--- src/rtl/pattern_seq_tx_pkg.sv ---
// rtl/pattern_seq_tx_pkg.sv - shared state encoding, LFSR constants and step function
package pattern_seq_tx_pkg;

  typedef enum logic [1:0] {
    IDLE = 2'd0,
    GAP  = 2'd1,
    PAT  = 2'd2,
    FIN  = 2'd3
  } state_t;

  // x^8 + x^6 + x^5 + x^4 + 1 on a right-shifting register: stage k carries x^(8-k)
  localparam logic [7:0] LFSR_TAPS    = 8'h1D;
  localparam logic [7:0] DEFAULT_SEED = 8'hA5;

  // Wide enough for gap-1 (max 14) and PAT_W-1 (max 15)
  localparam int CNT_W = 4;

  function automatic logic [7:0] lfsr_step(input logic [7:0] q);
    return {^(q & LFSR_TAPS), q[7:1]};
  endfunction

endpackage

--- src/rtl/pattern_seq_tx_lfsr8.sv ---
// rtl/pattern_seq_tx_lfsr8.sv - 8-bit Fibonacci LFSR, reset/reload to seed, advances on en
module lfsr8
  import pattern_seq_tx_pkg::*;
(
  input  logic       clk,
  input  logic       rst,
  input  logic       load,
  input  logic       en,
  input  logic [7:0] seed,
  output logic [7:0] q
);

  always_ff @(posedge clk or negedge rst) begin
    if (!rst) begin
      q <= seed;
    end else if (load) begin
      q <= seed;
    end else if (en) begin
      q <= lfsr_step(q);
    end
  end

endmodule

--- src/rtl/pattern_seq_tx.sv ---
// rtl/pattern_seq_tx.sv - framed serial pattern transmitter: fill bits then PATTERN, MSB first
module pattern_seq_tx
  import pattern_seq_tx_pkg::*;
#(
  parameter int               PAT_W     = 4,
  parameter logic [PAT_W-1:0] PATTERN   = 4'b1011,
  parameter logic [7:0]       LFSR_SEED = DEFAULT_SEED
) (
  input  logic       clk,
  input  logic       rst,
  input  logic       start,
  input  logic [7:0] count,
  input  logic [3:0] gap,
  input  logic       fill_mode,
  input  logic       fill_bit,
  output logic       out,
  output logic       out_valid,
  output logic       mark,
  output logic       busy,
  output logic       done
);

  localparam logic [PAT_W-1:0] BIT0 = {{(PAT_W-1){1'b0}}, 1'b1};

  state_t           state, state_nxt;
  logic [7:0]       remaining, remaining_nxt;
  logic [CNT_W-1:0] cnt, cnt_nxt;
  logic [3:0]       gap_q;
  logic             fill_mode_q, fill_bit_q;
  logic             fm_eff, fb_eff;
  logic             lfsr_en;
  logic [7:0]       lfsr_q;
  logic             out_nxt, mark_nxt, valid_nxt;
  logic             accept;

  lfsr8 u_lfsr (
    .clk  (clk),
    .rst  (rst),
    .load (1'b0),
    .en   (lfsr_en),
    .seed (LFSR_SEED),
    .q    (lfsr_q)
  );

  assign accept = (state == IDLE) && start;

  // cnt indexes the bit being emitted within the current phase, counting down to 0
  always_comb begin
    state_nxt     = state;
    remaining_nxt = remaining;
    cnt_nxt       = cnt;
    fm_eff        = fill_mode_q;
    fb_eff        = fill_bit_q;

    case (state)
      IDLE: begin
        if (start) begin
          fm_eff        = fill_mode;
          fb_eff        = fill_bit;
          remaining_nxt = count;
          if (count == 8'd0) begin
            state_nxt = FIN;
          end else if (gap != 4'd0) begin
            state_nxt = GAP;
            cnt_nxt   = CNT_W'(gap - 4'd1);
          end else begin
            state_nxt = PAT;
            cnt_nxt   = CNT_W'(PAT_W - 1);
          end
        end
      end
      GAP: begin
        if (cnt == '0) begin
          state_nxt = PAT;
          cnt_nxt   = CNT_W'(PAT_W - 1);
        end else begin
          cnt_nxt = cnt - 1'b1;
        end
      end
      PAT: begin
        if (cnt == '0) begin
          remaining_nxt = remaining - 8'd1;
          if (remaining == 8'd1) begin
            state_nxt = FIN;
          end else if (gap_q != 4'd0) begin
            state_nxt = GAP;
            cnt_nxt   = CNT_W'(gap_q - 4'd1);
          end else begin
            state_nxt = PAT;
            cnt_nxt   = CNT_W'(PAT_W - 1);
          end
        end else begin
          cnt_nxt = cnt - 1'b1;
        end
      end
      FIN: begin
        state_nxt = IDLE;
      end
      default: begin
        state_nxt = IDLE;
      end
    endcase

    // Outputs are precomputed for the bit that the next state will present
    valid_nxt = (state_nxt == GAP) || (state_nxt == PAT);
    lfsr_en   = (state_nxt == GAP) && fm_eff;
    out_nxt   = 1'b0;
    mark_nxt  = 1'b0;
    if (state_nxt == GAP) begin
      out_nxt = fm_eff ? lfsr_q[0] : fb_eff;
    end else if (state_nxt == PAT) begin
      out_nxt  = |(PATTERN & (BIT0 << cnt_nxt));
      mark_nxt = (cnt_nxt == '0);
    end
  end

  always_ff @(posedge clk or negedge rst) begin
    if (!rst) begin
      state       <= IDLE;
      remaining   <= 8'd0;
      cnt         <= '0;
      gap_q       <= 4'd0;
      fill_mode_q <= 1'b0;
      fill_bit_q  <= 1'b0;
      out         <= 1'b0;
      out_valid   <= 1'b0;
      mark        <= 1'b0;
      busy        <= 1'b0;
      done        <= 1'b0;
    end else begin
      state     <= state_nxt;
      remaining <= remaining_nxt;
      cnt       <= cnt_nxt;
      if (accept) begin
        gap_q       <= gap;
        fill_mode_q <= fill_mode;
        fill_bit_q  <= fill_bit;
      end
      out       <= out_nxt;
      out_valid <= valid_nxt;
      mark      <= mark_nxt;
      busy      <= valid_nxt;
      done      <= (state_nxt == FIN);
    end
  end

  // A nonzero seed can never reach the all-zero lock-up state
  lfsr_nonzero: assert property (@(posedge clk) disable iff (!rst) lfsr_q != 8'd0);

endmodule

--- config.mk ---
export PLATFORM = ihp-sg13g2
export DESIGN_NAME = pattern_seq_tx
export DESIGN_NICKNAME = d
export VERILOG_FILES = /design/src/rtl/pattern_seq_tx_pkg.sv /design/src/rtl/pattern_seq_tx_lfsr8.sv /design/src/rtl/pattern_seq_tx.sv
export SDC_FILE = /design/constraint.sdc
export NUM_CORES = 1
export LEC_CHECK = 0
export BUFFER_PORTS_ARGS = -buffer_cell sg13g2_buf_2
export CAP_MARGIN = 25
export CORE_MARGIN = 20
export CORE_UTILIZATION = 55
export DETAILED_ROUTE_END_ITERATION = 10
export MAX_ROUTING_LAYER = Metal4
export PLACE_DENSITY_LB_ADDON = 0.08
export REMOVE_ABC_BUFFERS = 1
export SLEW_MARGIN = 40
export SYNTH_ARGS = -nofsm -noshare
export SYNTH_HDL_FRONTEND = slang
export SYNTH_SLANG_ARGS = --single-unit
--- constraint.sdc ---
create_clock -name clk -period 1.7 [get_ports clk]
set_input_delay 0.51 -clock clk [delete_from_list [all_inputs] [get_ports clk]]
set_output_delay 0.51 -clock clk [all_outputs]
set_load 0.005 [all_outputs]
==> results.tsv, run 1 <==
stage	metric	value	unit
status	outcome	completed	
power	worst vdd ir	5.14	mV
power	Int Pwr	0.00230	W
timing	max-fanout violation count	0	
timing	RSZ-0062 raised after global routing	no	
power	Comb power frac	35.2	%
timing	Final Skew	5.50	ps
placed_design	hpwl dp	5.04	mm
floorplan	Tapcells	0	
power	clock share of power	11.2	%
finish	share of layout cells above drive strength 1	17.3	%
clocking	Clk Latency, worst-skew pair	220	ps
finish	final std cells w/o fill	255	
clocking	CTS sink count	32	
critical_path	Critical Path Fanout Max	6	
placed_design	routability cong.	0.596	
synthesis	Mapped Cells	210	
clocking	CTS root buf	buf_4	
grt	total grt overflow	0	
finish	Antenna Diode Count	0	
timing	setup ws final	136	ps
route	vias per cell	6.67	
critical_path	WP data arrival	1640	ps
clocking	CTS tree	done	
timing	Tcrit/Tclk final	92.0	%
critical_path	worst setup path class	primary input to register	
timing	final hold vios	0	
grt	initial antenna violation count	0	
synthesis	Synth area leader	dfrbpq_1	
critical_path	Max stage delay on crit path	230	ps
grt	GR Util Metal3	10.1	%
floorplan	die width	119	microns
hold_path	Worst Hold Class	register to register	
floorplan	CORE AREA	5950	sq um
finish	cell area after layout	3820	sq um
synthesis	count of cell types in the netlist	33	
route	antenna-violating nets left	0	
synthesis	Yosys reg bits	32	
grt	largest net degree at the start of global routing	9	
grt	first-pass GRT wire length	10.3	mm
route	vias	1700	
power	Psw	0.000962	W
placed_design	PortBufs	21	
power	Switching Share	29.5	%
floorplan	Initial Util	57.7	%
clocking	Post-CTS Setup Inserts	0	
route	WL final	6.40	mm
synthesis	area share of the largest cell type after synthesis	45.6	%
placed_design	post-placement cell count	245	
critical_path	CP Launch Type	primary input	
critical_path	CP Cell Sequence	buf_2, nor4_1, buf_1, a21oi_1, or2_1, nand3_1, nand4_1, o21ai_1	
synthesis	top cells by instance count after synthesis	dfrbpq_1 (32), o21ai_1 (23), nor2_1 (17)	
floorplan	Die Ht	119	microns
timing	relative slew slack	88.9	%
placed_design	Post-DP Area	3670	sq um
clocking	clock slew at reported path FFs	40	ps
floorplan	Die ar.	14200	sq um
synthesis	Synth Cell Area	3430	sq um
synthesis	most common cell in the netlist	dfrbpq_1	
clocking	Clock Path Buffers	2	
clocking	H-Tree Depth	3	
run	max cap viols	0	
critical_path	slowest library cell on the worst path	nor4_1	
floorplan	# rows	20	
timing	min cycle time layout	1560	ps
route	initial DRC count	87	
route	Pre-Repair DR Iteration Count	4	
critical_path	Crit. End Element	register	
timing	count of final setup violators	0	
synthesis	yosys warns	1	
finish	NumNets Final	274	
synthesis	ys flop type	dfrbpq_1	
power	P_leak	152	nW
grt	GR peak layer	Metal2	
placed_design	worst slack at placement	-107	ps
synthesis	Seq/Total Area, Yosys	45.6	%
timing	Least-Margin Pin Slew	279	ps
floorplan	# IOs	22	
timing	Max Slew Vio Count	0	
critical_path	required time worst endpoint	1780	ps
synthesis	syn_area_per_cell	16.4	sq um
clocking	# hold bufs at CTS	0	
grt	GR Util Metal4	0.171	%
route	DRC	0	
synthesis	top cells by area, synth	dfrbpq_1 (46%), o21ai_1 (6.1%), mux2_1 (5.3%)	
finish	area growth from synthesis to final layout	11.1	%
timing	FMAX	0.640	GHz
timing	total negative slack	0	ps
route	wire per inst	25.1	microns
finish	# fillers	315	
grt	vias in the first global route	1736	
grt	GR Layer Usage Metal2	17.2	%
grt	GRT Util Overall	9.26	%
clocking	CTS resizes	0	
power	PD cells	856	nW/um^2
clocking	Num CTS Buffers	9	
power	Flop pwr share	53.6	%
## placed cells by master, fill, tap and decap left out, drive strengths merged
master,instances
a21o,2
nand2b,5
buf,53
nand3,8
nand4,2
dfrbpq,32
inv,17
nor2b,2
mux2,16
nand3b,3
a22oi,3
nor2,18
o21ai,23
or3,1
xnor2,5
xor2,2
and4,3
or2,5
a221oi,5
nor4,7
and2,4
nor3,8
nand2,14
a21oi,17
## critical path, delay by kind of cell
| family | cells | cell delay [ps] |
|---|---|---|
| buffers and inverters | 2 | 200 |
| AO/OA/AOI/OAI | 2 | 330 |
| AND/OR/NAND/NOR | 4 | 600 |
## sequential cells by signal, indices dropped and copies added (netlist names)
register / flops
remaining: 8
cnt: 4
mark: 1
fill_bit_q: 1
state: 2
fill_mode_q: 1
busy: 1
u_lfsr.q: 8
out: 1
gap_q: 4
done: 1
## worst paths after layout
check / start / endpoint / slack, ps / cells past startpoint
worst max register to register: remaining[3]$_DFFE_PN0P_ / out$_DFF_PN0_ / 270 / 7
max in group asynchronous: rst / gap_q[0]$_DFFE_PN0P_ / 860 / 2
worst min-delay path: remaining[7]$_DFFE_PN0P_ / remaining[7]$_DFFE_PN0P_ / 300 / 2
worst min register to register: remaining[7]$_DFFE_PN0P_ / remaining[7]$_DFFE_PN0P_ / 300 / 2
min in group asynchronous: rst / u_lfsr.q[3]$_DFFE_PN0P_ / 520 / 1
worst max-delay path: count[2] / out$_DFF_PN0_ / 140 / 8
## cell families (layout without fill, tap and decap cells)
family | Yosys count | after routing | share of synthesized area [%]
simple gates | 80 | 80 | 22.1
compound gates | 50 | 50 | 14.5
flops | 32 | 32 | 45.6
buf+inv | 25 | 70 | 6.02
mux | 16 | 16 | 8.77
xor+xnor | 7 | 7 | 2.96
## layer usage
layer   vias to the layer above  wire (microns)
Metal5                        -               0
Metal4                        0             294
Metal3                       58            2800
Metal2                      785            3310
Metal1                      857               -
## power groups by stage
stage / clock, W / sequential, W / combinational [W]
3_5_place_dp: 0 / 0.00176 / 0.00112
4_1_cts: 0.000369 / 0.00175 / 0.00113
6_report: 0.000365 / 0.00175 / 0.00115
5_1_grt: 0.000398 / 0.00179 / 0.00128
2_1_floorplan: 0 / 0.00171 / 0.000835
3_3_place_gp: 0 / 0.00174 / 0.00108
## area by class of cell
cell class                      instances  area, sq um  share of cell area, %
Inverter                               17         94.3                   2.47
Sequential cell                        32         1570                   41.1
Multi-Input combinational cell        153         1660                   43.5
Timing Repair Buffer                   44          365                   9.55
Clock buffer                            9          131                   3.42
## stage by stage
step           hold slack, ps  power (W)  utilization [%]
2_1_floorplan             271    0.00254                -
3_3_place_gp              282    0.00282             61.7
3_5_place_dp              289    0.00288             61.7
4_1_cts                   300    0.00325             63.9
5_1_grt                   328    0.00346             64.1
6_report                  298    0.00327             64.1
(Power assumes the default switching activity.)
==> inputs of run 2 (changes only) <==
--- a/config.mk
+++ b/config.mk
@@ -5,6 +5,7 @@
 export SDC_FILE = /design/constraint.sdc
 export NUM_CORES = 1
 export LEC_CHECK = 0
+export ABC_AREA = 1
 export BUFFER_PORTS_ARGS = -buffer_cell sg13g2_buf_2
 export CAP_MARGIN = 25
 export CORE_MARGIN = 20
@@ -13,6 +14,7 @@
 export MAX_ROUTING_LAYER = Metal4
 export PLACE_DENSITY_LB_ADDON = 0.08
 export REMOVE_ABC_BUFFERS = 1
+export SETUP_SLACK_MARGIN = 0.15
 export SLEW_MARGIN = 40
 export SYNTH_ARGS = -nofsm -noshare
 export SYNTH_HDL_FRONTEND = slang
==> run 2 against run 1 <==
  * Final cell count grew 13%
  * First-iteration DRC count shrank 36%
  * Die area shrank 1.7%
  * Global-route usage shrank 1.4 points
  * Synthesized area shrank 2.5%
  * Largest cell class is now registers
  * Largest power group unchanged
  * Highest routed layer unchanged
==> results.tsv, run 2 <==
stage	metric	value	unit
synthesis	area share of the largest cell type after synthesis	46.8	%
clocking	CTS tree	done	
power	worst vdd ir	8.42	mV
synthesis	Synth Cell Area	3350	sq um
clocking	Clock Path Buffers	2	
floorplan	Tapcells	0	
synthesis	Yosys reg bits	32	
synthesis	Mapped Cells	247	
clocking	H-Tree Depth	3	
grt	vias in the first global route	1617	
timing	Least-Margin Pin Slew	233	ps
synthesis	simple-gate share of the synthesized area	30.4	%
grt	initial antenna violation count	0	
timing	Tcrit/Tclk final	84.3	%
timing	relative slew slack	90.7	%
timing	total negative slack	0	ps
synthesis	top cells by instance count after synthesis	nand2_1 (45), nor2_1 (41), inv_1 (35)	
finish	Antenna Diode Count	0	
synthesis	ys flop type	dfrbpq_1	
critical_path	required time worst endpoint	1790	ps
power	Switching Share	29.7	%
clocking	clock slew at reported path FFs	40	ps
synthesis	yosys warns	1	
finish	highest-count cells in the layout ignoring fill and taps	nand2_1 (45), nor2_1 (41), inv_1 (35)	
critical_path	CP Launch Type	register	
floorplan	# rows	19	
placed_design	Post-DP Area	3590	sq um
timing	final hold vios	0	
floorplan	die width	118	microns
floorplan	Initial Util	59.9	%
placed_design	PortBufs	21	
synthesis	xor and xnor area share after synthesis	2.60	%
route	Metal3 WL	2.22	mm
synthesis	most common cell in the netlist	nand2_1	
clocking	Num CTS Buffers	9	
clocking	# hold bufs at CTS	0	
finish	area growth from synthesis to final layout	11.6	%
finish	commonest non-fill, non-tap cell in the layout	nand2_1	
grt	largest net degree at the start of global routing	9	
finish	biggest regs	remaining x8, u_lfsr.q x8	
route	Pre-Repair DR Iteration Count	4	
clocking	CTS sink count	32	
finish	# fillers	306	
critical_path	WP data arrival	1520	ps
timing	RSZ-0062 raised after global routing	no	
grt	first-pass GRT wire length	8.89	mm
route	wire length on Metal2	2.95	mm
route	antenna-violating nets left	0	
grt	GRT Util Overall	7.90	%
floorplan	CORE AREA	5580	sq um
finish	cell area after layout	3740	sq um
status	outcome	completed	
synthesis	largest family of logic cells by synthesized area	simple AND/OR/NAND/NOR gates	
power	clock share of power	11.3	%
route	WL final	5.27	mm
route	vias per cell	5.43	
floorplan	Die Ht	118	microns
timing	count of final setup violators	0	
power	Int Pwr	0.00221	W
run	max cap viols	0	
route	initial DRC count	56	
power	P_leak	131	nW
finish	NumNets Final	306	
critical_path	worst setup path class	register to register	
floorplan	Die ar.	13900	sq um
synthesis	Synth area leader	dfrbpq_1	
power	Psw	0.000935	W
route	Metal4 WL	107	microns
synthesis	syn_area_per_cell	13.6	sq um
power	Comb power frac	35.2	%
timing	max-fanout violation count	0	
placed_design	hpwl dp	4.17	mm
synthesis	top cells by area, synth	dfrbpq_1 (47%), nand2_1 (9.8%), nor2_1 (8.9%)	
hold_path	Worst Hold Class	register to register	
placed_design	routability cong.	0.593	
synthesis	count of cell types in the netlist	25	
synthesis	mux contribution to synthesized area	1.63	%
timing	min cycle time layout	1430	ps
critical_path	Crit. End Element	register	
power	Flop pwr share	53.4	%
clocking	CTS root buf	buf_4	
clocking	Clk Latency, worst-skew pair	220	ps
timing	FMAX	0.698	GHz
finish	share of layout cells above drive strength 1	17.1	%
synthesis	compound-cell area share of the yosys netlist	11.3	%
timing	Max Slew Vio Count	0	
route	wire per inst	18.4	microns
synthesis	Seq/Total Area, Yosys	46.8	%
critical_path	Critical Path Fanout Max	6	
timing	Final Skew	6.29	ps
grt	total grt overflow	0	
route	vias	1557	
route	DRC	0	
floorplan	# IOs	22	
power	PD cells	841	nW/um^2
run 2: cell count changes in the layout (fill, tap and decap cells not counted), sizes merged, moves of 4 or more:
cell / delta
a221oi: -5
buf: -11
inv: +21
mux2: -13
nand2: +36
nand2b: +4
nor2: +27
nor4: -7
or2: -5
run 2: worst paths after layout:
kind	endpoint	start	depth (start not counted)	slack, ps
setup / recovery	u_lfsr.q[1]$_DFFE_PN0P_	cnt[0]$_DFF_PN0_	11	270
hold / removal	u_lfsr.q[5]$_DFFE_PN1P_	u_lfsr.q[6]$_DFFE_PN0P_	1	260
setup reg to reg	u_lfsr.q[1]$_DFFE_PN0P_	cnt[0]$_DFF_PN0_	11	270
hold reg to reg	u_lfsr.q[5]$_DFFE_PN1P_	u_lfsr.q[6]$_DFFE_PN0P_	1	260
max in group asynchronous	gap_q[0]$_DFFE_PN0P_	rst	2	890
min in group asynchronous	u_lfsr.q[2]$_DFFE_PN1P_	rst	1	510
run 2: power by group through the flow:
stage / Sequential [W] / Combinational [W] / Clock [W]
final: 0.00168 / 0.00111 / 0.000357
after global routing: 0.00170 / 0.00127 / 0.000396
after CTS: 0.00168 / 0.00109 / 0.000365
after detailed placement: 0.00169 / 0.00109 / 0
after global placement: 0.00169 / 0.00107 / 0
after floorplan: 0.00165 / 0.000825 / 0
run 2: worst max-delay path, stage by stage, from the launching register on:
cell and delay (ps):
dfrbpq_1 230, nor2_2 80, nand2_1 130, nor2_1 180
nand2_1 100, nand3_1 60, buf_4 100, nand2_2 60
nor2_2 120, buf_2 140, nor2_1 40, a21oi_1 70
run 2: kinds of logic after synthesis:
group | after synthesis
AND/OR/NAND/NOR | 126
buffers and inverters | 40
multiplexers | 3
XOR/XNOR | 6
AO/OA/AOI/OAI | 40
flip-flops | 32
run 2: timing repair:
action,in CTS,in global routing
setup endpoints to repair,0,4
setup buffers,0,1
gates resized for setup,0,0
run 2: per-layer routing:
layer / track usage, % / share of wire, % / up-vias
Metal4: 0 / 2.0 / 0
Metal1: - / - / 883
Metal3: 8.73 / 42 / 21
Metal2: 14.7 / 56 / 653
Metal5: - / 0 / -
run 2: final cells by class:
type                    instances  area (sq um)  area share [%]
repair buffers                 33           288            7.72
inverters                      38           212            5.68
clock buffers                   9           131            3.50
flip-flops and latches         32          1570            42.0
multi-input cells             175          1540            41.1
run 2: per-stage QoR:
step	util [%]	worst slack, ps	hold slack (ps)	instances	power (W)
5_1_grt	66.9	155	279	287	0.00336
3_3_place_gp	64.3	36.3	252	277	0.00276
4_1_cts	66.6	253	264	286	0.00314
2_1_floorplan	-	287	247	245	0.00248
3_5_place_dp	64.3	29.9	268	277	0.00278
6_report	66.9	266	265	287	0.00314
==> inputs of run 3 (changes only) <==
==> constraint.sdc (replaced) <==
create_clock -name clk -period 1.45 [get_ports clk]
set_input_delay 0.435 -clock clk [delete_from_list [all_inputs] [get_ports clk]]
set_output_delay 0.435 -clock clk [all_outputs]
set_load 0.005 [all_outputs]
==> run 3 against run 2 <==
  * Sequential cell count unchanged
  * Core utilization grew 6.6 points
  * Clock-buffer cell count unchanged
  * Final cell count increased by 10%
  * Combinational power increased by 32%
  * Sequential share of layout area is 3.6 points lower
  * Largest cell class is now multi-input combinational cells
==> results.tsv, run 3 (synthesis results as in run 2) <==
stage	metric	value	unit
status	outcome	completed	
clocking	clock slew at reported path FFs	40	ps
timing	min cycle time layout	1310	ps
power	Flop pwr share	51.4	%
power	PD cells	939	nW/um^2
route	DRC	0	
timing	Final Skew	6.78	ps
timing	count of final setup violators	0	
critical_path	WP data arrival	1410	ps
critical_path	CP Launch Type	primary input	
timing	Tcrit/Tclk final	90.4	%
floorplan	CORE AREA	5580	sq um
clocking	# hold bufs at CTS	0	
floorplan	die width	118	microns
route	initial DRC count	103	
floorplan	Tapcells	0	
route	wire per inst	18.1	microns
critical_path	Crit. End Element	register	
timing	Max Slew Vio Count	0	
finish	final std cells w/o fill	317	
placed_design	post-placement cell count	297	
finish	area growth from synthesis to final layout	22.6	%
power	Int Pwr	0.00270	W
run	max cap viols	0	
placed_design	PortBufs	21	
power	Psw	0.00115	W
finish	commonest non-fill, non-tap cell in the layout	nand2_1	
timing	FMAX	0.763	GHz
route	vias	1672	
finish	NumNets Final	336	
placed_design	routability cong.	0.594	
route	Pre-Repair DR Iteration Count	4	
placed_design	hpwl dp	4.21	mm
clocking	Clock Path Buffers	2	
hold_path	Worst Hold Class	register to register	
timing	relative slew slack	90.7	%
grt	vias in the first global route	1638	
grt	largest net degree at the start of global routing	9	
floorplan	Die Ht	118	microns
power	P_leak	117	nW
floorplan	Initial Util	59.9	%
floorplan	# rows	19	
power	Switching Share	30.0	%
finish	highest-count cells in the layout ignoring fill and taps	nand2_1 (42), buf_1 (38), inv_1 (35)	
clocking	Clk Latency, worst-skew pair	210	ps
critical_path	Critical Path Fanout Max	4	
clocking	Num CTS Buffers	9	
critical_path	worst setup path class	primary input to register	
timing	RSZ-0062 raised after global routing	yes	
floorplan	# IOs	22	
critical_path	required time worst endpoint	1550	ps
grt	initial antenna violation count	0	
grt	total grt overflow	0	
floorplan	Die ar.	13900	sq um
power	clock share of power	10.8	%
clocking	CTS sink count	32	
power	Comb power frac	37.8	%
grt	GRT Util Overall	8.16	%
timing	Least-Margin Pin Slew	234	ps
finish	biggest regs	remaining x8, u_lfsr.q x8	
finish	share of layout cells above drive strength 1	20.5	%
grt	first-pass GRT wire length	9.08	mm
finish	Antenna Diode Count	0	
timing	final hold vios	0	
power	worst vdd ir	12.6	mV
route	antenna-violating nets left	0	
clocking	H-Tree Depth	3	
timing	max-fanout violation count	0	
clocking	CTS tree	done	
route	WL final	5.73	mm
route	vias per cell	5.27	
clocking	CTS root buf	buf_4	
timing	WHS	267	ps
==> run 3: cell types whose count changed in the layout (fill, tap and decap cells not counted), sizes merged <==
cell  before  now
buf       42   72
==> run 3: layout make-up <==
cell class / count / area [sq um]
Clock buffer: 9 / 131
Fill cell: 267 / 1480
Multi-Input combinational cell: 175 / 1580
Inverter: 38 / 212
Timing Repair Buffer: 63 / 608
Sequential cell: 32 / 1570
==> run 3: layer usage <==
metal	global-route usage, %	wire, microns
Metal5	-	0
Metal4	0	177
Metal3	8.86	2210
Metal2	15.4	3350
==> run 3: what timing repair did <==
item | 4_1_cts | 5_1_grt
gates cloned | 0 | 0
resized for setup | 1 | 22
endpoints found under the setup margin | 7 | 10
pin swaps | 0 | 7
setup buffers | 0 | 11
==> run 3: final timing paths <==
check | from | to | slack [ps] | cells past startpoint
worst max-delay path | count[0] | mark$_DFF_PN0_ | 140 | 14
worst min-delay path | u_lfsr.q[6]$_DFFE_PN0P_ | u_lfsr.q[5]$_DFFE_PN1P_ | 270 | 1
worst max register to register | state[1]$_DFF_PN0_ | u_lfsr.q[7]$_DFFE_PN1P_ | 220 | 10
worst min register to register | u_lfsr.q[6]$_DFFE_PN0P_ | u_lfsr.q[5]$_DFFE_PN1P_ | 270 | 1
max in group asynchronous | rst | gap_q[0]$_DFFE_PN0P_ | 680 | 2
min in group asynchronous | rst | u_lfsr.q[2]$_DFFE_PN1P_ | 460 | 1
==> run 3: worst max-delay path, stage by stage <==
cell     delay [ps]
buf_2            70
nor2_2           40
nand2_2          40
buf_1            80
nor2_2           50
nor2_1          140
buf_1           120
nand2_1          50
nand2_1          40
nor2_1           40
nor3_1          120
inv_1            60
nor2_1           50
and2_1           80
==> run 3: through the flow <==
stage / power (W) / TNS [ps] / worst slack (ps) / util (%) / cell area, sq um
4_1_cts: 0.00375 / 0 / 150 / 69.3 / 3870
2_1_floorplan: 0.00291 / 0 / 112 / - / 3320
6_report: 0.00385 / 0 / 139 / 73.5 / 4100
5_1_grt: 0.00413 / 0 / 77.3 / 73.5 / 4100
3_5_place_dp: 0.00331 / -249 / -60.7 / 66.9 / 3740
3_3_place_gp: 0.00328 / -55.7 / -23.0 / 66.9 / 3740
==> run 3: power groups by stage <==
stage	clock [W]	combinational, W	sequential (W)
3_3_place_gp	0	0.00131	0.00198
3_5_place_dp	0	0.00133	0.00198
2_1_floorplan	0	0.000968	0.00194
4_1_cts	0.000430	0.00135	0.00197
6_report	0.000417	0.00146	0.00198
5_1_grt	0.000464	0.00166	0.00201
